## config.mk

```make
export PLATFORM = ihp-sg13g2
export DESIGN_NAME = mode_select_ctrl_flat
export DESIGN_NICKNAME = d
export VERILOG_FILES = /design/src/rtl/mode_select_ctrl_if.sv /design/src/rtl/mode_select_ctrl.sv /design/src/flat_wrapper.sv
export SDC_FILE = /design/constraint.sdc
export NUM_CORES = 1
export LEC_CHECK = 0
export BUFFER_PORTS_ARGS = -buffer_cell sg13g2_buf_2
export CAP_MARGIN = 15
export CORE_MARGIN = 20
export CORE_UTILIZATION = 50
export CTS_CLUSTER_SIZE = 7
export DETAILED_ROUTE_END_ITERATION = 10
export PLACE_DENSITY = 0.71
export SYNTH_ARGS = -nofsm -noshare
export SYNTH_HDL_FRONTEND = slang
export SYNTH_SLANG_ARGS = --single-unit
```

## constraint.sdc

```tcl
create_clock -name clk_0 -period 1.9 [get_ports clk_0]
set_input_delay 0.38 -clock clk_0 [delete_from_list [all_inputs] [get_ports clk_0]]
set_output_delay 0.38 -clock clk_0 [all_outputs]
set_load 0.02 [all_outputs]
```

## src/rtl/mode_select_ctrl_if.sv

```systemverilog
// Bundle of the menu controller's board-side and video/game-side signals.
// master: the environment (buttons, game core, scan counters).
// slave : the mode_select_ctrl block itself.
interface mode_select_ctrl_if;
   logic       btn_up;
   logic       btn_down;
   logic       btn_select;
   logic       game_over;
   logic [9:0] pixel_x;
   logic [9:0] pixel_y;
   logic       in_cursor;
   logic       in_menu;
   logic       start_pulse;
   logic       game_mode;

   modport master (
      output btn_up, btn_down, btn_select, game_over, pixel_x, pixel_y,
      input  in_cursor, in_menu, start_pulse, game_mode
   );

   modport slave (
      input  btn_up, btn_down, btn_select, game_over, pixel_x, pixel_y,
      output in_cursor, in_menu, start_pulse, game_mode
   );
endinterface

```

## src/rtl/mode_select_ctrl.sv

```systemverilog
// Startup menu input controller: synchronises and debounces the three player
// buttons, steps a selection cursor between "1 PLAYER" and "2 PLAYERS",
// latches the chosen game mode and renders the cursor as a registered mask.
// Optional build macro: MENU_WRAP_EN (cursor wraps instead of saturating).
module mode_select_ctrl #(
   parameter int DEBOUNCE_CYCLES = 250000,
   parameter int CURSOR_X        = 200,
   parameter int SP_Y            = 258,
   parameter int MP_Y            = 301,
   parameter int CURSOR_SIZE     = 24
) (
   input  logic              clk_0,
   input  logic              rst,
   mode_select_ctrl_if.slave bus
);

   typedef enum logic [1:0] {
      ST_MENU    = 2'd0,
      ST_START   = 2'd1,
      ST_PLAY    = 2'd2,
      ST_RELEASE = 2'd3
   } state_t;

   // Button index map: 0 = up, 1 = down, 2 = select.
   localparam int          BTN_UP  = 0;
   localparam int          BTN_DN  = 1;
   localparam int          BTN_SEL = 2;

   localparam logic [19:0] DEB_LAST = 20'(DEBOUNCE_CYCLES - 1);

   // Cursor geometry widened to 11 bits so the upper bounds never wrap.
   localparam logic [10:0] CX_LO  = 11'(CURSOR_X);
   localparam logic [10:0] CX_HI  = 11'(CURSOR_X + CURSOR_SIZE);
   localparam logic [10:0] SP_Y11 = 11'(SP_Y);
   localparam logic [10:0] MP_Y11 = 11'(MP_Y);
   localparam logic [10:0] SIZE11 = 11'(CURSOR_SIZE);

   logic [2:0]       btn_raw_s;
   logic [2:0]       sync1_q;
   logic [2:0]       sync2_q;
   logic [2:0]       stable_q;
   logic [2:0]       stable_d;
   logic [2:0]       stable_dly_q;
   logic [2:0]       press_q;
   logic [2:0][19:0] cnt_q;
   logic [2:0][19:0] cnt_d;

   state_t           state_q;
   state_t           state_d;
   logic             sel_q;
   logic             sel_d;
   logic             game_mode_q;
   logic             game_mode_d;
   logic             in_menu_q;
   logic             start_pulse_q;
   logic             in_cursor_q;
   logic             cursor_hit_s;
   logic [10:0]      cy_s;
   logic [10:0]      px_s;
   logic [10:0]      py_s;

   assign btn_raw_s = {bus.btn_select, bus.btn_down, bus.btn_up};

   // Debounce next state: count while the synchronised level disagrees with
   // the accepted level, accept it on terminal count, clear on agreement.
   always_comb begin
      cnt_d    = cnt_q;
      stable_d = stable_q;
      for (int i = 0; i < 3; i++) begin
         if (sync2_q[i] != stable_q[i]) begin
            if (cnt_q[i] == DEB_LAST) begin
               stable_d[i] = sync2_q[i];
               cnt_d[i]    = 20'd0;
            end else begin
               cnt_d[i]    = cnt_q[i] + 20'd1;
            end
         end else begin
            cnt_d[i] = 20'd0;
         end
      end
   end

   // Button path registers: 2-flop synchroniser, debouncer state and a
   // one-cycle press pulse on each rising edge of the accepted level.
   always_ff @(posedge clk_0 or negedge rst) begin
      if (!rst) begin
         sync1_q      <= 3'b000;
         sync2_q      <= 3'b000;
         stable_q     <= 3'b000;
         stable_dly_q <= 3'b000;
         press_q      <= 3'b000;
         cnt_q        <= '0;
      end else begin
         sync1_q      <= btn_raw_s;
         sync2_q      <= sync1_q;
         stable_q     <= stable_d;
         stable_dly_q <= stable_q;
         press_q      <= stable_q & ~stable_dly_q;
         cnt_q        <= cnt_d;
      end
   end

   // Menu FSM next state, cursor selection and mode latch.
   always_comb begin
      state_d     = state_q;
      sel_d       = sel_q;
      game_mode_d = game_mode_q;
      case (state_q)
         ST_MENU: begin
            // Select has priority so a coincident move cannot alter the mode.
            if (press_q[BTN_SEL]) begin
               game_mode_d = sel_q;
               state_d     = ST_START;
            end else if (press_q[BTN_UP] && !press_q[BTN_DN]) begin
`ifdef MENU_WRAP_EN
               sel_d = ~sel_q;
`else
               sel_d = 1'b0;
`endif
            end else if (press_q[BTN_DN] && !press_q[BTN_UP]) begin
`ifdef MENU_WRAP_EN
               sel_d = ~sel_q;
`else
               sel_d = 1'b1;
`endif
            end else begin
               sel_d = sel_q;
            end
         end
         ST_START: begin
            state_d = ST_PLAY;
         end
         ST_PLAY: begin
            if (bus.game_over) begin
               state_d = ST_RELEASE;
            end else begin
               state_d = ST_PLAY;
            end
         end
         ST_RELEASE: begin
            // Wait for every button to be released so a held key cannot
            // act on the menu the moment it reappears.
            if (stable_q == 3'b000) begin
               state_d = ST_MENU;
               sel_d   = game_mode_q;
            end else begin
               state_d = ST_RELEASE;
            end
         end
         default: begin
            state_d = ST_MENU;
         end
      endcase
   end

   // Cursor hit test against the current scan position.
   always_comb begin
      cursor_hit_s = 1'b0;
      px_s         = {1'b0, bus.pixel_x};
      py_s         = {1'b0, bus.pixel_y};
      if (sel_q) begin
         cy_s = MP_Y11;
      end else begin
         cy_s = SP_Y11;
      end
      if ((state_q == ST_MENU) &&
          (px_s >= CX_LO) && (px_s < CX_HI) &&
          (py_s >= cy_s) && (py_s < (cy_s + SIZE11))) begin
         cursor_hit_s = 1'b1;
      end else begin
         cursor_hit_s = 1'b0;
      end
   end

   // FSM state and registered outputs.
   always_ff @(posedge clk_0 or negedge rst) begin
      if (!rst) begin
         state_q       <= ST_MENU;
         sel_q         <= 1'b0;
         game_mode_q   <= 1'b0;
         in_menu_q     <= 1'b1;
         start_pulse_q <= 1'b0;
         in_cursor_q   <= 1'b0;
      end else begin
         state_q       <= state_d;
         sel_q         <= sel_d;
         game_mode_q   <= game_mode_d;
         in_menu_q     <= (state_d == ST_MENU);
         start_pulse_q <= (state_d == ST_START);
         in_cursor_q   <= cursor_hit_s;
      end
   end

   assign bus.in_menu     = in_menu_q;
   assign bus.start_pulse = start_pulse_q;
   assign bus.game_mode   = game_mode_q;
   assign bus.in_cursor   = in_cursor_q;

endmodule

```

## src/flat_wrapper.sv

```systemverilog
// flat-port wrapper written by rule: the top's interface ports become plain ports
module mode_select_ctrl_flat 
#(
   parameter int DEBOUNCE_CYCLES = 250000,
   parameter int CURSOR_X        = 200,
   parameter int SP_Y            = 258,
   parameter int MP_Y            = 301,
   parameter int CURSOR_SIZE     = 24
)
  (clk_0, rst, bus_btn_up, bus_btn_down, bus_btn_select, bus_game_over, bus_pixel_x, bus_pixel_y, bus_in_cursor, bus_in_menu, bus_start_pulse, bus_game_mode);
  mode_select_ctrl_if bus_i ();
  input  logic clk_0;
  input  logic rst;
  input wire logic [$bits(bus_i.btn_up)-1:0] bus_btn_up;
  input wire logic [$bits(bus_i.btn_down)-1:0] bus_btn_down;
  input wire logic [$bits(bus_i.btn_select)-1:0] bus_btn_select;
  input wire logic [$bits(bus_i.game_over)-1:0] bus_game_over;
  input wire logic [$bits(bus_i.pixel_x)-1:0] bus_pixel_x;
  input wire logic [$bits(bus_i.pixel_y)-1:0] bus_pixel_y;
  output wire logic [$bits(bus_i.in_cursor)-1:0] bus_in_cursor;
  output wire logic [$bits(bus_i.in_menu)-1:0] bus_in_menu;
  output wire logic [$bits(bus_i.start_pulse)-1:0] bus_start_pulse;
  output wire logic [$bits(bus_i.game_mode)-1:0] bus_game_mode;
  assign bus_i.btn_up = bus_btn_up;
  assign bus_i.btn_down = bus_btn_down;
  assign bus_i.btn_select = bus_btn_select;
  assign bus_i.game_over = bus_game_over;
  assign bus_i.pixel_x = bus_pixel_x;
  assign bus_i.pixel_y = bus_pixel_y;
  assign bus_in_cursor = bus_i.in_cursor;
  assign bus_in_menu = bus_i.in_menu;
  assign bus_start_pulse = bus_i.start_pulse;
  assign bus_game_mode = bus_i.game_mode;
  mode_select_ctrl #(.DEBOUNCE_CYCLES(DEBOUNCE_CYCLES), .CURSOR_X(CURSOR_X), .SP_Y(SP_Y), .MP_Y(MP_Y), .CURSOR_SIZE(CURSOR_SIZE)) u_core (.clk_0(clk_0), .rst(rst), .bus(bus_i));
endmodule
```

## ihp-sg13g2_excerpts/config.mk

```make
# Some lines of ihp-sg13g2/config.mk
# A value set with ?= is a default, which the design's own settings replace.
export DONT_USE_CELLS += \
sg13g2_lgcp_1 \
sg13g2_sighold \
sg13g2_slgcp_1 \
sg13g2_dfrbp_2
export CORE_MARGIN ?= 17.5
export PLACE_DENSITY ?= 0.65
export MIN_ROUTING_LAYER    ?= Metal2
export MAX_ROUTING_LAYER    ?= Metal5
```

## ihp-sg13g2_excerpts/tech.lef

```lef
# Some lines of ihp-sg13g2/lef/sg13g2_tech.lef
LAYER Metal1
  TYPE ROUTING ;
  DIRECTION HORIZONTAL ;
  PITCH 0.42 ;
  WIDTH 0.16 ;
END Metal1
LAYER Metal2
  TYPE ROUTING ;
  DIRECTION VERTICAL ;
  PITCH 0.48 ;
  WIDTH 0.20 ;
END Metal2
LAYER Metal3
  TYPE ROUTING ;
  DIRECTION HORIZONTAL ;
  PITCH 0.42 ;
  WIDTH 0.20 ;
END Metal3
LAYER Metal4
  TYPE ROUTING ;
  DIRECTION VERTICAL ;
  PITCH 0.48 ;
  WIDTH 0.20 ;
END Metal4
LAYER Metal5
  TYPE ROUTING ;
  DIRECTION HORIZONTAL ;
  PITCH 0.42 ;
  WIDTH 0.20 ;
END Metal5
# Some lines of ihp-sg13g2/lef/sg13g2_stdcell.lef
SITE CoreSite
  CLASS CORE ;
  SIZE 0.48 BY 3.78 ;
END CoreSite
```

## ihp-sg13g2_excerpts/setRC.tcl

```tcl
# Some lines of ihp-sg13g2/setRC.tcl
# Resistance in kohm and capacitance in pF, per um of wire. Final timing uses extracted values instead.
set_layer_rc -layer Metal2 -resistance 2.53519E-03 -capacitance 1.69121E-04
set_layer_rc -layer Metal3 -resistance 1.54329E-03 -capacitance 1.82832E-04
set_layer_rc -layer Metal4 -resistance 6.31424E-04 -capacitance 1.66454E-04
set_layer_rc -layer Metal5 -resistance 6.84051E-04 -capacitance 8.57431E-05
set_wire_rc -signal -resistance 2.07259E-03 -capacitance 1.73072E-04
set_wire_rc -clock -resistance 2.48603E-03 -capacitance 1.44812E-04
```

## ihp-sg13g2_excerpts/cells.lib

```liberty
/* An excerpt, not the whole library; the values are those that the flow read. It holds, for a
   selection of cell families, the type with the most total area after synthesis of run 1. It also
   covers part of the worst setup path after layout of run 1. Some of that path's arcs have their
   delay table, in full. The other tables are samples, cut to their first index points. Everything
   else is left out. */
/* ihp-sg13g2/lib/sg13g2_stdcell_typ_1p20V_25C.lib */
library (sg13g2_stdcell_typ_1p20V_25C) {
  delay_model : table_lookup;
  capacitive_load_unit (1,pf);
  leakage_power_unit : "1pW";
  time_unit : "1ns";
  voltage_unit : "1V";
  input_threshold_pct_fall : 50;
  input_threshold_pct_rise : 50;
  nom_temperature : 25;
  nom_voltage : 1.2;
  output_threshold_pct_fall : 50;
  output_threshold_pct_rise : 50;
  slew_lower_threshold_pct_fall : 20;
  slew_lower_threshold_pct_rise : 20;
  slew_upper_threshold_pct_fall : 80;
  slew_upper_threshold_pct_rise : 80;
  operating_conditions (sg13g2_stdcell_typ_1p20V_25C) {
    process : 1;
    temperature : 25;
    voltage : 1.2;
  }
  lu_table_template (TIMING_DELAY_7x7ds1) {
    variable_1 : input_net_transition;
    variable_2 : total_output_net_capacitance;
  }
  power_lut_template (passive_POWER_7x1ds1) {
    variable_1 : input_transition_time;
  }
  cell (sg13g2_dfrbpq_1) {
    area : 48.9888;
    cell_leakage_power : 510.516;
    pin (Q) {
      direction : "output";
      function : "IQ";
      timing () {
        related_pin : "CLK";
        timing_sense : non_unate;
        timing_type : rising_edge;
        cell_rise (TIMING_DELAY_7x7ds1) {
          index_1 ("0.0186, 0.0966, 0.174, 0.3294, 0.6408, 1.263, 2.5074");
          index_2 ("0.001, 0.0234, 0.039, 0.0648, 0.108, 0.18, 0.3");
          values ( \
            "0.156312, 0.221556, 0.264872, 0.336742, 0.456284, 0.655461, 0.98727", \
            "0.193883, 0.259702, 0.303134, 0.374646, 0.494267, 0.693571, 1.02603", \
            "0.219552, 0.28525, 0.328671, 0.400172, 0.519756, 0.718981, 1.05283", \
            "0.258003, 0.323679, 0.367198, 0.438686, 0.558207, 0.75734, 1.0894", \
            "0.313349, 0.378983, 0.422406, 0.494019, 0.613563, 0.812697, 1.14462", \
            "0.389671, 0.455303, 0.498808, 0.570266, 0.689911, 0.889149, 1.22102", \
            "0.492522, 0.55849, 0.601935, 0.673454, 0.793027, 0.992345, 1.32417" \
          );
        }
      }
    }
    pin (CLK) {
      direction : "input";
      capacitance : 0.00276968;
      internal_power () {
        rise_power (passive_POWER_7x1ds1) {
          index_1 ("0.0186, 0.0966");
          values ( \
            "0.0110468, 0.0106605" \
          );
        }
      }
    }
    pin (D) {
      direction : "input";
      capacitance : 0.00141962;
    }
    pin (RESET_B) {
      direction : "input";
      capacitance : 0.00508666;
    }
    ff (IQ,IQN) {
      clear : "RESET_B'";
      clocked_on : "CLK";
      next_state : "D";
    }
  }
  cell (sg13g2_nand3b_1) {
    area : 12.7008;
    pin (Y) {
      direction : "output";
      function : "!(!A_N*B*C)";
      timing () {
        related_pin : "C";
        timing_sense : negative_unate;
        timing_type : combinational;
        cell_fall (TIMING_DELAY_7x7ds1) {
          index_1 ("0.0186, 0.0966, 0.174, 0.3294, 0.6408, 1.263, 2.5074");
          index_2 ("0.001, 0.0234, 0.039, 0.0648, 0.108, 0.18, 0.3");
          values ( \
            "0.0602347, 0.196311, 0.289526, 0.443685, 0.701302, 1.13078, 1.84671", \
            "0.0852217, 0.226951, 0.320666, 0.475036, 0.733121, 1.16292, 1.87931", \
            "0.10193, 0.253028, 0.347963, 0.502714, 0.761096, 1.19073, 1.90678", \
            "0.125252, 0.297875, 0.3982, 0.556315, 0.81563, 1.24579, 1.96327", \
            "0.156048, 0.372453, 0.48493, 0.655241, 0.923731, 1.35708, 2.07363", \
            "0.194118, 0.488339, 0.623842, 0.820704, 1.115, 1.57035, 2.29791", \
            "0.252543, 0.653643, 0.835225, 1.07949, 1.42691, 1.93549, 2.71271" \
          );
        }
      }
    }
    pin (A_N) {
      direction : "input";
      capacitance : 0.00222256;
    }
    pin (B) {
      direction : "input";
      capacitance : 0.00297309;
    }
    pin (C) {
      direction : "input";
      capacitance : 0.00298984;
    }
  }
  cell (sg13g2_nor2_1) {
    area : 7.2576;
    cell_leakage_power : 82.9235;
    pin (Y) {
      direction : "output";
      function : "!(A+B)";
    }
    pin (A) {
      direction : "input";
      capacitance : 0.00304068;
    }
    pin (B) {
      direction : "input";
      capacitance : 0.00291906;
    }
  }
  cell (sg13g2_xnor2_1) {
    area : 14.5152;
    cell_leakage_power : 194.767;
    pin (Y) {
      direction : "output";
      function : "!(A^B)";
    }
    pin (A) {
      direction : "input";
      capacitance : 0.00562179;
    }
    pin (B) {
      direction : "input";
      capacitance : 0.00508831;
    }
  }
}
```

## The excerpt's cells in the synthesized netlist of run 1

Instances and area:

| library cell | count | total area (um^2) |
|---|---|---|
| dfrbpq_1 | 82 | 4,017.1 |
| xnor2_1 | 29 | 420.9 |
| nor2_1 | 51 | 370.1 |
| nand3b_1 | 3 | 38.1 |
| types not in the excerpt (26) | 243 | 2,451.2 |
| total | 408 | 7,297.5 |

## Slew, load and delay along the final worst setup path of run 1

With extracted wires. A load is pins plus wire; the timer also models wire resistance, so a delay can differ from the table's value at that load.

- Kind: flip-flop to flip-flop
- Clock arrival at the launching flip-flop: 0.3323 ns

Arc by arc:

| library cell | timing arc | edges | input wire delay (ns) | input slew (ns) | fanout | load capacitance (pF) | cell delay (ns) | output arrival (ns) |
|---|---|---|---|---|---|---|---|---|
| dfrbpq_1 | CLK->Q | rise->rise | 0.0000 | 0.0336 | 5 | 0.0221 | 0.2250 | 0.5574 |
| nand4_1 | B->Y | rise->fall | 0.0002 | 0.0968 | 7 | 0.0300 | 0.3326 | 0.8902 |
| nor4_1 | A->Y | fall->rise | 0.0005 | 0.3482 | 3 | 0.0181 | 0.3982 | 1.2890 |
| nand3b_1 | C->Y | rise->fall | 0.0001 | 0.3728 | 1 | 0.0058 | 0.1680 | 1.4570 |
| a21oi_1 | A2->Y | fall->rise | 0.0001 | 0.1031 | 1 | 0.0026 | 0.0945 | 1.5516 |

- Arrival time: 1.5517 ns
- Required time: 2.1013 ns
- Slack: 0.5497 ns

==> results of run 1 <==
==> worst max-delay path: cells and delay by family (launching register included) <==
family          cells  cell delay (ps)
simple gates        3              900
flops               1              230
compound gates      1               90
==> logic make-up (layout without fill, tap and decap cells) <==
group | count (synthesis) | after routing | synth area share, %
multiplexers | 5 | 5 | 1.24
buffers and inverters | 35 | 105 | 3.48
flip-flops | 82 | 82 | 55.0
AO/OA/AOI/OAI | 51 | 51 | 6.44
XOR/XNOR | 43 | 43 | 8.55
AND/OR/NAND/NOR | 192 | 192 | 25.2
==> sequential cells by signal, summed over array words and instances (netlist names) <==
register,count
u_core.sync1_q,3
u_core.sel_q,1
u_core.stable_dly_q,3
u_core.state_q,2
u_core.sync2_q,3
u_core.bus.in_menu,1
u_core.bus.start_pulse,1
u_core.bus.in_cursor,1
u_core.stable_q,3
u_core.cnt_q,60
u_core.bus.game_mode,1
u_core.press_q,3
==> power groups by stage <==
stage,logic (mW),clock network (mW),registers (mW)
2_1_floorplan,0.0943,0,2.44
3_3_place_gp,0.158,0,2.45
3_5_place_dp,0.162,0,2.45
4_1_cts,0.163,1.14,2.42
5_1_grt,0.182,1.19,2.43
6_report,0.161,1.11,2.43
==> synth_stat cells, types with 12 or more instances <==
cell type / number
nor2_1: 51
inv_1: 20
o21ai_1: 27
a21oi_1: 22
nand3_1: 18
nand2_1: 15
dfrbpq_1: 82
nor3_1: 21
xor2_1: 14
xnor2_1: 29
nand4_1: 23
nor4_1: 12
==> metrics by stage <==
stage,total power [mW],hold slack [ps],util [%]
5_1_grt,3.80,94.9,57.1
6_report,3.69,131,57.1
4_1_cts,3.72,117,57.1
3_5_place_dp,2.61,186,53.8
3_3_place_gp,2.61,184,53.8
2_1_floorplan,2.54,184,-
==> layer usage <==
| layer | global-route usage, % | up-vias | part of all wire, % |
|---|---|---|---|
| Metal5 | 0 | - | 0 |
| Metal4 | 0 | 0 | 0.67 |
| Metal3 | 8.89 | 24 | 44 |
| Metal2 | 14.6 | 1342 | 56 |
| Metal1 | - | 1631 | - |
==> worst max path at each step <==
stage	end	depth (start not counted)	startpoint	slack, ps
3_5_place_dp	u_core.stable_q[2]$_DFFE_PN0P_	3	u_core.cnt_q[40]$_DFF_PN0_	540
2_1_floorplan	u_core.stable_q[1]$_DFFE_PN0P_	5	u_core.cnt_q[35]$_DFF_PN0_	780
6_report	u_core.cnt_q[58]$_DFF_PN0_	4	u_core.cnt_q[40]$_DFF_PN0_	550
5_1_grt	u_core.cnt_q[58]$_DFF_PN0_	4	u_core.cnt_q[40]$_DFF_PN0_	400
3_3_place_gp	u_core.stable_q[2]$_DFFE_PN0P_	3	u_core.cnt_q[40]$_DFF_PN0_	570
4_1_cts	u_core.stable_q[2]$_DFFE_PN0P_	3	u_core.cnt_q[40]$_DFF_PN0_	530
==> area by class of cell <==
cell class                      count  area, sq um  area share, %
Multi-Input combinational cell    291         3030           37.6
Inverter                           20          109           1.35
Clock buffer                       17          392           4.86
Sequential cell                    82         4020           49.8
Timing Repair Buffer               54          439           5.45
Clock inverter                     14         76.2          0.946
==> cells in the final DEF, fill, tap and decap left out, drive strengths merged, types with 8 or more instances in the layout <==
cell type,instances
inv,34
nand4,23
o21ai,27
nor2,51
xor2,14
or3,10
buf,71
nand3,18
nor3,21
dfrbpq,82
a21oi,22
and2,8
xnor2,29
nor4,15
nand2,15
==> key figures, run 1 <==
Outcome
  – Status: complete, but fails checks
  – Failing checks: fanout limit

Drt
  – DRT iter0 DRCs: 99
  – Wire length per cell: 21.7 microns
  – DR WL Metal3: 4.55 mm
  – Metal4 routed WL: 70 microns
  – DR pass1 iterations: 4
  – Detailed-route wire length: 10.4 mm
  – Post-route DRC: 0
  – Routed via count: 2997
  – Vias per Instance: about 6.3
  – Antenna viol nets, final: 0
  – Metal2 WL: 5.77 mm

STA
  – Period Utilization, post-route: 71.1%
  – Final setup viols: 0
  – RSZ-0062 raised after global routing: no
  – Slew @ Worst Pin: between 300 and 400 ps
  – Max-fanout violation count: 1
  – Max-slew headroom: 84.5%
  – Max Freq: approximately 740 MHz
  – Final min period: 1350 ps
  – Slack of the critical path: 550 ps
  – Max-slew violations: 0
  – Final Hold Fails: 0
  – Setup Skew: 6.37 ps
  – Setup TNS: 0 ps

Synth
  – Cell Area, Synth: roughly 7300 sq um
  – Post-synthesis sequential area ratio: 55.0%
  – Avg Cell Area, Syn: 17.9 sq um
  – Ys flop type: dfrbpq_1
  – Top cells by area, synth: dfrbpq_1 55%, xnor2_1 5.8%, nor2_1 5.1%
  – Area leader, netlist: dfrbpq_1
  – Net Count, Synth: approximately 430
  – Syn. warnings: 1
  – Syn Inst Count: 408
  – #FFs+latches synth: between 80 and 90
  – Netlist cell types: 30
  – Share of the synthesized area in the top cell type: 55.0%

Power and ir drop
  – Net Sw Power: ~580 uW
  – Share of total power in sequential cells: about two thirds
  – Sw Ratio: 15.6%
  – Comb power frac: under 10%
  – Leakage: approximately 420 nW
  – Maximum VDD drop: 6520 uV
  – Internal power contribution: 3.12 mW
  – Power per cell area: 458 nW/um^2
  – Clock Power Share: a little under a third

Setup path
  – Reg2reg path depth: 4
  – Crit path kind: register to register
  – Worst EP arrival: between 1500 and 2000 ps
  – Reg2Reg Setup Slack: 550 ps
  – Slowest CP cell: nor4_1
  – Setup crit start kind: register
  – Highest cell delay on the worst timing path: roughly 400 ps
  – Crit Reg-Reg Endpoint: u_core.cnt_q[58]$_DFF_PN0_
  – Endpoint class of the critical path: register
  – CP Max Fanout: 7
  – Worst path cell trace: nand4_1, nor4_1, nand3b_1, a21oi_1
  – Critical R2R Launch: u_core.cnt_q[40]$_DFF_PN0_
  – Req. time, crit path: around 2100 ps

Placement
  – Number of port buffers: 26
  – Post-Place Cell Area: around 7600 sq um
  – Place WS: 541 ps
  – GPL Wtd Cong: around 0.49
  – Placed cell count: 447
  – Hpwl dp: 7.59 mm

Cells and area
  – # nets final: just under 500
  – Fillers: 739
  – Final Instance Area: 8060 sq um
  – Final Non-Filler Cells: around 480
  – Ant. Diodes: 0
  – Share of layout cells above drive strength 1: 9.83%
  – Area growth from synthesis to layout: 10.4%

Min path
  – Hold path depth: 1
  – Worst hold path class: input pin to register
  – Hold Path End: u_core.sync1_q[0]$_DFF_PN0_
  – Hold Path Origin: bus_btn_up

Floorplan
  – Die height: 161 microns
  – Die Width: 161 microns
  – Core area: approximately 14000 sq um
  – Die area: 25900 sq um
  – I/O pin total: 30
  – Number of core rows: 31
  – Tap cells: 0
  – Initial Util: 51.7%

CTS
  – Sink Count: 82
  – CTS hold repair buffers: 0
  – CTS tree: done
  – Worst-Skew Late Latency: between 300 and 400 ps
  – Post-CTS Setup Bufs: 0
  – Root Buffer: buf_4
  – TritonCTS Buffers: 17
  – Clock Pin Slew Worst Setup and Hold Paths: 30 ps
  – CTS Buffer Depth: 2
  – H-tree Lvls: 4
  – PostCTS Resize Cnt: 0

Flow run
  – Max_cap viols: 0

GRT
  – GRT overflow: 0
  – Vias in the first global route: 3075
  – Pin count of the biggest net entering global routing: 17
  – Global-route wire length before repair: 17.5 mm
  – All-layer global routing usage: ~5.7%
  – Initial antenna violation count: 0
(Power assumes the default switching activity.)
==> run 2: changes to the inputs <==
--- a/config.mk
+++ b/config.mk
@@ -11,7 +11,7 @@
 export CORE_UTILIZATION = 50
 export CTS_CLUSTER_SIZE = 7
 export DETAILED_ROUTE_END_ITERATION = 10
-export PLACE_DENSITY = 0.71
+export PLACE_DENSITY = 0.74
 export SYNTH_ARGS = -nofsm -noshare
 export SYNTH_HDL_FRONTEND = slang
 export SYNTH_SLANG_ARGS = --single-unit
==> constraint.sdc (replaced) <==
create_clock -name clk_0 -period 1.2 [get_ports clk_0]
set_input_delay 0.24 -clock clk_0 [delete_from_list [all_inputs] [get_ports clk_0]]
set_output_delay 0.24 -clock clk_0 [all_outputs]
set_load 0.02 [all_outputs]
==> run 2 against run 1 <==
Effect of this change:
- critical endpoint is now u_core.cnt_q[13]$_DFF_PN0_
- sequential share of layout area fell by 2.0 points
- routed wire length rose by 6.3%
- the flow still finishes with violations (fanout limit)
- worst hold slack got worse by 20 ps
- utilization rose by 2.4 points
- critical path depth rose by 1
- clock skew fell by 2.8 ps
- combinational power rose by 77%
- total power rose by 59%
- non-clock buffer count rose by 33
- maximum frequency rose by 19%
==> key figures, run 2 (same netlist as run 1, synthesis figures left out) <==
Floorplan
  – I/O pin total: 30 (unchanged)
  – Die area: 25900 sq um (unchanged)
  – Initial Util: 51.7% (unchanged)
  – Number of core rows: 31 (unchanged)
  – Die Width: 161 microns (unchanged)
  – Tap cells: 0 (unchanged)
  – Die height: 161 microns (unchanged)
  – Core area: 14100 sq um (unchanged)

Setup path
  – Slowest CP cell: dfrbpq_1
  – Worst EP arrival: 1340 ps (-210 ps)
  – Critical R2R Launch: u_core.cnt_q[2]$_DFF_PN0_
  – Reg2Reg Setup Slack: 70 ps (-480 ps)
  – Reg2reg path depth: 5 (+1)
  – Endpoint class of the critical path: register
  – Crit Reg-Reg Endpoint: u_core.cnt_q[13]$_DFF_PN0_
  – Setup crit start kind: register
  – CP Max Fanout: 4 (-3)
  – Req. time, crit path: 1400 ps (-700 ps)
  – Highest cell delay on the worst timing path: 220 ps (-180 ps)
  – Crit path max-delay family: simple AND/OR/NAND/NOR gates
  – Worst Setup SP: u_core.cnt_q[2]$_DFF_PN0_
  – Worst path cell trace: and4_1, buf_1, nand4_1, or3_1, a21oi_1
  – Crit path kind: register to register
  – Buf/Inv on CP: 1 (+1)

STA
  – Max Freq: 882 MHz (+19%)
  – Setup Skew: 3.55 ps (-2.81 ps)
  – Max-fanout violation count: 1 (unchanged)
  – RSZ-0062 raised after global routing: no
  – Final setup viols: 0 (unchanged)
  – Period Utilization, post-route: 94.5% (+23 points)
  – Final min period: 1130 ps (-217 ps)
  – Max-slew violations: 0 (unchanged)
  – Setup TNS: 0 ps (unchanged)
  – Slack of the critical path: 66.6 ps (-483 ps)
  – Max-slew headroom: 89.3% (+4.8 points)
  – Final Hold Fails: 0 (unchanged)
  – Slew @ Worst Pin: 269 ps (-120 ps)

Power and ir drop
  – Leakage: 402 nW (-4.0%)
  – Power per cell area: 701 nW/um^2 (+53%)
  – Tot Pwr: 5.88 mW (+59%)
  – Maximum VDD drop: 15100 uV (+130%)

Cells and area
  – Ant. Diodes: 0 (unchanged)
  – Commonest non-fill, non-tap cell in the layout: dfrbpq_1
  – Most frequent cells in the layout: 82 x dfrbpq_1, 51 x nor2_1, 45 x buf_1, 36 x buf_2, 34 x inv_1
  – Largest register FFs: 60 (unchanged)
  – Biggest register: u_core.cnt_q
  – Final Instance Area: 8390 sq um (+4.1%)
  – Area growth from synthesis to layout: 15.0%
  – Share of layout cells above drive strength 1: 11.7% (+1.9 points)
  – # nets final: 525 (+6.7%)

CTS
  – CTS tree: done
  – CTS Buffer Depth: 2 (unchanged)
  – Root Buffer: buf_4
  – Clock Pin Slew Worst Setup and Hold Paths: 30 ps (about the same)
  – Worst-Skew Late Latency: 330 ps (about the same)
  – TritonCTS Buffers: 17 (unchanged)
  – Sink Count: 82 (unchanged)
  – H-tree Lvls: 4 (unchanged)

Flow run
  – Max_cap viols: 0 (unchanged)

Placement
  – GPL Wtd Cong: 0.494 (+0.59%)
  – Place WS: 67.9 ps (-473 ps)
  – Post-Place Cell Area: 7850 sq um (+3.3%)
  – Number of port buffers: 26 (unchanged)
  – Hpwl dp: 8.16 mm (+7.5%)

GRT
  – Global-route wire length before repair: 18.5 mm (+5.6%)
  – Vias in the first global route: 3157 (+2.7%)
  – Pin count of the biggest net entering global routing: 17 (unchanged)
  – All-layer global routing usage: 5.99% (+0.28 points)
  – Initial antenna violation count: 0 (unchanged)
  – GRT overflow: 0 (unchanged)

Drt
  – Vias per Instance: 6.22 (-0.78%)
  – Detailed-route wire length: 11.0 mm (+6.3%)
  – Antenna viol nets, final: 0 (unchanged)
  – Post-route DRC: 0 (unchanged)
  – Routed via count: 3179 (+6.1%)
  – DR pass1 iterations: 4 (unchanged)
  – Wire length per cell: 21.6 microns (-0.59%)
  – DRT iter0 DRCs: 112 (+13%)

Min path
  – Hold Path End: u_core.bus.in_cursor$_DFF_PN0_
  – Worst hold path class: input pin to register
  – Hold path depth: 4 (+3)
  – Hold Path Origin: bus_pixel_y[7]

Outcome
  – Status: complete, but fails checks
  – Failing checks: fanout limit
[run 2: report_power, final]
part	total, mW	switching [mW]	internal, mW
sequential	3.84	0.0478	3.79
combinational	0.285	0.158	0.128
clock	1.76	0.721	1.04
total	5.88	0.926	4.96
[run 2: timing repair]
| item | CTS | global route |
|---|---|---|
| endpoints found under the hold margin | 3 | 0 |
| hold buffers | 3 | 0 |
| endpoints found under the setup margin | 0 | 6 |
| resized for setup | 0 | 3 |
| setup buffers | 0 | 3 |
[run 2: worst min-delay path, cell delays in order]
cell and delay, ps:
buf_2 50, nor3_1 40, nand4_1 40, a221oi_1 40
[run 2: through the flow]
step / utilization [%] / hold slack (ps) / instances
floorplan: - / 184 / 408
global placement: 55.6 / 185 / 474
detailed placement: 55.6 / 184 / 474
CTS: 59.2 / 92.7 / 508
global route: 59.5 / 85.4 / 511
finish: 59.5 / 111 / 511
[run 2: worst max path at each step]
| stage | end | slack (ps) | cells past startpoint |
|---|---|---|---|
| 2_1_floorplan | u_core.stable_q[1]$_DFFE_PN0P_ | 80 | 5 |
| 3_3_place_gp | u_core.cnt_q[49]$_DFF_PN0_ | 70 | 6 |
| 3_5_place_dp | u_core.cnt_q[39]$_DFF_PN0_ | 70 | 5 |
| 4_1_cts | u_core.cnt_q[39]$_DFF_PN0_ | 60 | 5 |
| 5_1_grt | u_core.cnt_q[39]$_DFF_PN0_ | 0.3 | 5 |
| 6_report | u_core.cnt_q[13]$_DFF_PN0_ | 70 | 5 |
[run 2: layer usage]
layer / vias to the layer above / wire [microns] / global-route usage, %
Metal4: 0 / 112 / 0
Metal3: 43 / 4630 / 9.15
Metal5: - / 0 / 0
Metal1: 1691 / - / -
Metal2: 1445 / 6300 / 15.6
[run 2: area by class of cell]
| class | count | area (sq um) |
|---|---|---|
| clock buffers | 17 | 392 |
| clock inverters | 14 | 76.2 |
| fillers | 725 | 5720 |
| inverters | 20 | 109 |
| multi-input cells | 291 | 3030 |
| flip-flops and latches | 82 | 4020 |
| repair buffers | 87 | 773 |
==> run 3: changes to the inputs <==
==> constraint.sdc (replaced) <==
create_clock -name clk_0 -period 1 [get_ports clk_0]
set_input_delay 0.2 -clock clk_0 [delete_from_list [all_inputs] [get_ports clk_0]]
set_output_delay 0.2 -clock clk_0 [all_outputs]
set_load 0.02 [all_outputs]
==> run 3 against run 2 <==
Effect of this change:
- the run ends with fanout limit, setup timing unresolved
- global-route usage increased by 0.50 points
- total power up 21%
- maximum frequency grew 4.4%
- count of clock-buffer cells in the layout is 1 higher
- non-clock buffer count increased by 82
- worst setup slack lost 150 ps
- sequential power is 20% higher
- cell count rose by 16%
- first-iteration DRC count grew 80%
- highest routed layer unchanged
- clock skew increased by 2.8 ps
==> key figures, run 3 (same netlist as run 1, synthesis figures left out) <==
Cells and area
  – Area growth from synthesis to layout: 29.0%
  – Most frequent cells in the layout: 99 x buf_1, 58 x dfrbpq_1, 54 x buf_2, 46 x nor2_1, 34 x inv_1
  – Biggest register: u_core.cnt_q
  – Commonest non-fill, non-tap cell in the layout: buf_1
  – Ant. Diodes: 0 (unchanged)
  – Fillers: 671 (-7.4%)
  – Final Instance Area: 9420 sq um (+12%)
  – Share of layout cells above drive strength 1: 24.7% (+13 points)
  – Largest register FFs: 60 (unchanged)
  – # nets final: 607 (+16%)

GRT
  – GRT overflow: 0 (unchanged)
  – Global-route wire length before repair: 20.0 mm (+8.3%)
  – Metal4 usage: 0.193% (+0.19 points)
  – Initial antenna violation count: 0 (unchanged)
  – Vias in the first global route: 3513 (+11%)
  – Metal3 GRT Util: 9.65% (+0.50 points)
  – GR peak layer: Metal2
  – Pin count of the biggest net entering global routing: 17 (unchanged)
  – Grt Metal2 use: 17.0% (+1.4 points)
  – All-layer global routing usage: 6.49% (+0.50 points)

Outcome
  – Status: complete, but fails checks
  – Failing checks: fanout limit, setup timing

STA
  – Max-fanout violation count: 1 (unchanged)
  – Final setup viols: 28 (+28)
  – Final Hold Fails: 0 (unchanged)
  – Max-slew headroom: 88.8% (-0.47 points)
  – Period Utilization, post-route: 109% (+14 points)
  – Final min period: 1090 ps (-48.2 ps)
  – Slack of the critical path: -85.2 ps (-152 ps)
  – Max Freq: 921 MHz (+4.4%)
  – Final Hold Slack: 55.0 ps (-55.6 ps)
  – Max-slew violations: 0 (unchanged)
  – Slew @ Worst Pin: 281 ps (+11.8 ps)
  – RSZ-0062 raised after global routing: yes
  – Setup Skew: 6.36 ps (+2.81 ps)

Setup path
  – Crit-path most repeated cell: buf_1
  – Req. time, crit path: 1220 ps (-180 ps)
  – CP Max Fanout: 4 (unchanged)
  – Setup crit start kind: register
  – Critical R2R Launch: u_core.cnt_q[50]$_DFF_PN0_
  – Worst EP arrival: 1310 ps (-30 ps)
  – Slowest CP cell: or4_1
  – Worst path cell trace: nand4_1, buf_1, or4_1, buf_1, o21ai_1, nor3_1
  – Buf/Inv on CP: 2 (+1)
  – Worst Setup SP: u_core.cnt_q[50]$_DFF_PN0_
  – Highest cell delay on the worst timing path: 230 ps (about the same)
  – Crit path max-delay family: simple AND/OR/NAND/NOR gates
  – Endpoint class of the critical path: register
  – Crit path kind: register to register

CTS
  – Clock Pin Slew Worst Setup and Hold Paths: 40 ps (about the same)
  – TritonCTS Buffers: 17 (unchanged)
  – Sink Count: 82 (unchanged)
  – CTS tree: done
  – CTS Buffer Depth: 2 (unchanged)
  – H-tree Lvls: 4 (unchanged)
  – Worst-Skew Late Latency: 340 ps (about the same)
  – Root Buffer: buf_4

Power and ir drop
  – Maximum VDD drop: 9080 uV (-40%)
  – Power per cell area: 754 nW/um^2 (+7.6%)
  – Leakage: 353 nW (-12%)

Flow run
  – Max_cap viols: 0 (unchanged)

Floorplan
  – Number of core rows: 31 (unchanged)
  – I/O pin total: 30 (unchanged)
  – Core area: 14100 sq um (unchanged)
  – Die height: 161 microns (unchanged)
  – Die Width: 161 microns (unchanged)
  – Initial Util: 51.7% (unchanged)
  – Tap cells: 0 (unchanged)
  – Die area: 25900 sq um (unchanged)

Min path
  – Worst hold path class: input pin to register
  – Hold Path Origin: bus_pixel_y[9]

Drt
  – Wire length per cell: 20.9 microns (-3.1%)
  – Detailed-route wire length: 12.4 mm (+13%)
  – Routed via count: 3495 (+9.9%)
  – Antenna viol nets, final: 0 (unchanged)
  – Post-route DRC: 0 (unchanged)
  – Vias per Instance: 5.88 (-5.4%)
  – DR pass1 iterations: 4 (unchanged)
  – DRT iter0 DRCs: 202 (+80%)

Placement
  – Hpwl dp: 8.77 mm (+7.5%)
  – GPL Wtd Cong: 0.505 (+2.3%)
  – Post-Place Cell Area: 8330 sq um (+6.2%)
  – Number of port buffers: 26 (unchanged)
==> run 3: final timing paths <==
kind | endpoint | depth (start not counted) | slack [ps]
max | u_core.cnt_q[57]$_DFF_PN0_ | 6 | -90
min | u_core.bus.in_cursor$_DFF_PN0_ | 4 | 50
max reg2reg | u_core.cnt_q[57]$_DFF_PN0_ | 6 | -90
min reg2reg | u_core.sync2_q[1]$_DFF_PN0_ | 0 | 190
max in group asynchronous | u_core.bus.in_menu$_DFF_PN1_ | 3 | 550
min in group asynchronous | u_core.cnt_q[23]$_DFF_PN0_ | 1 | 130
==> run 3: stage by stage <==
step | utilization, % | power (mW) | TNS (ps) | std cells | worst slack, ps
after floorplan | - | 4.82 | -220 | 408 | -45.7
after detailed placement | 59.0 | 4.99 | -925 | 530 | -69.0
after global routing | 66.7 | 7.30 | -3280 | 594 | -145
after global placement | 59.0 | 4.98 | -78.2 | 530 | -23.7
after CTS | 64.6 | 7.12 | -496 | 582 | -82.0
final | 66.7 | 7.10 | -1180 | 594 | -85.2
==> run 3: report_power, final <==
group / switching, mW / total (mW) / internal (mW)
registers: 0.0489 / 4.61 / 4.56
logic: 0.199 / 0.359 / 0.160
clock network: 0.875 / 2.14 / 1.26
total: 1.12 / 7.10 / 5.98
==> run 3: layout make-up <==
class,count,area [sq um],area share (%)
flip-flops and latches,82,4060,43.1
multi-input cells,291,3250,34.5
repair buffers,169,1530,16.2
clock buffers,18,399,4.24
inverters,20,109,1.16
clock inverters,14,76.2,0.809
==> run 3: per-layer routing <==
metal   wire [microns]  vias to the layer above  part of all wire, %
Metal4             383                        0                  3.1
Metal3            4930                       80                   40
Metal1               -                     1866                    -
Metal2            7120                     1549                   57
Metal5               0                        -                    0
==> run 3: repair_timing <==
action                                 CTS  global route
endpoints found under the hold margin    3             0
pin swaps                               26            33
setup buffers                           17            14
setup endpoints to repair               34            43
hold buffers                             3             0
resized for setup                       25            42
==> run 3: worst reg2reg max path: stages, from the launching register on <==
cell	delay, ps
dfrbpq_2	190
nand4_1	190
buf_1	120
or4_1	230
buf_1	90
o21ai_1	90
nor3_1	50
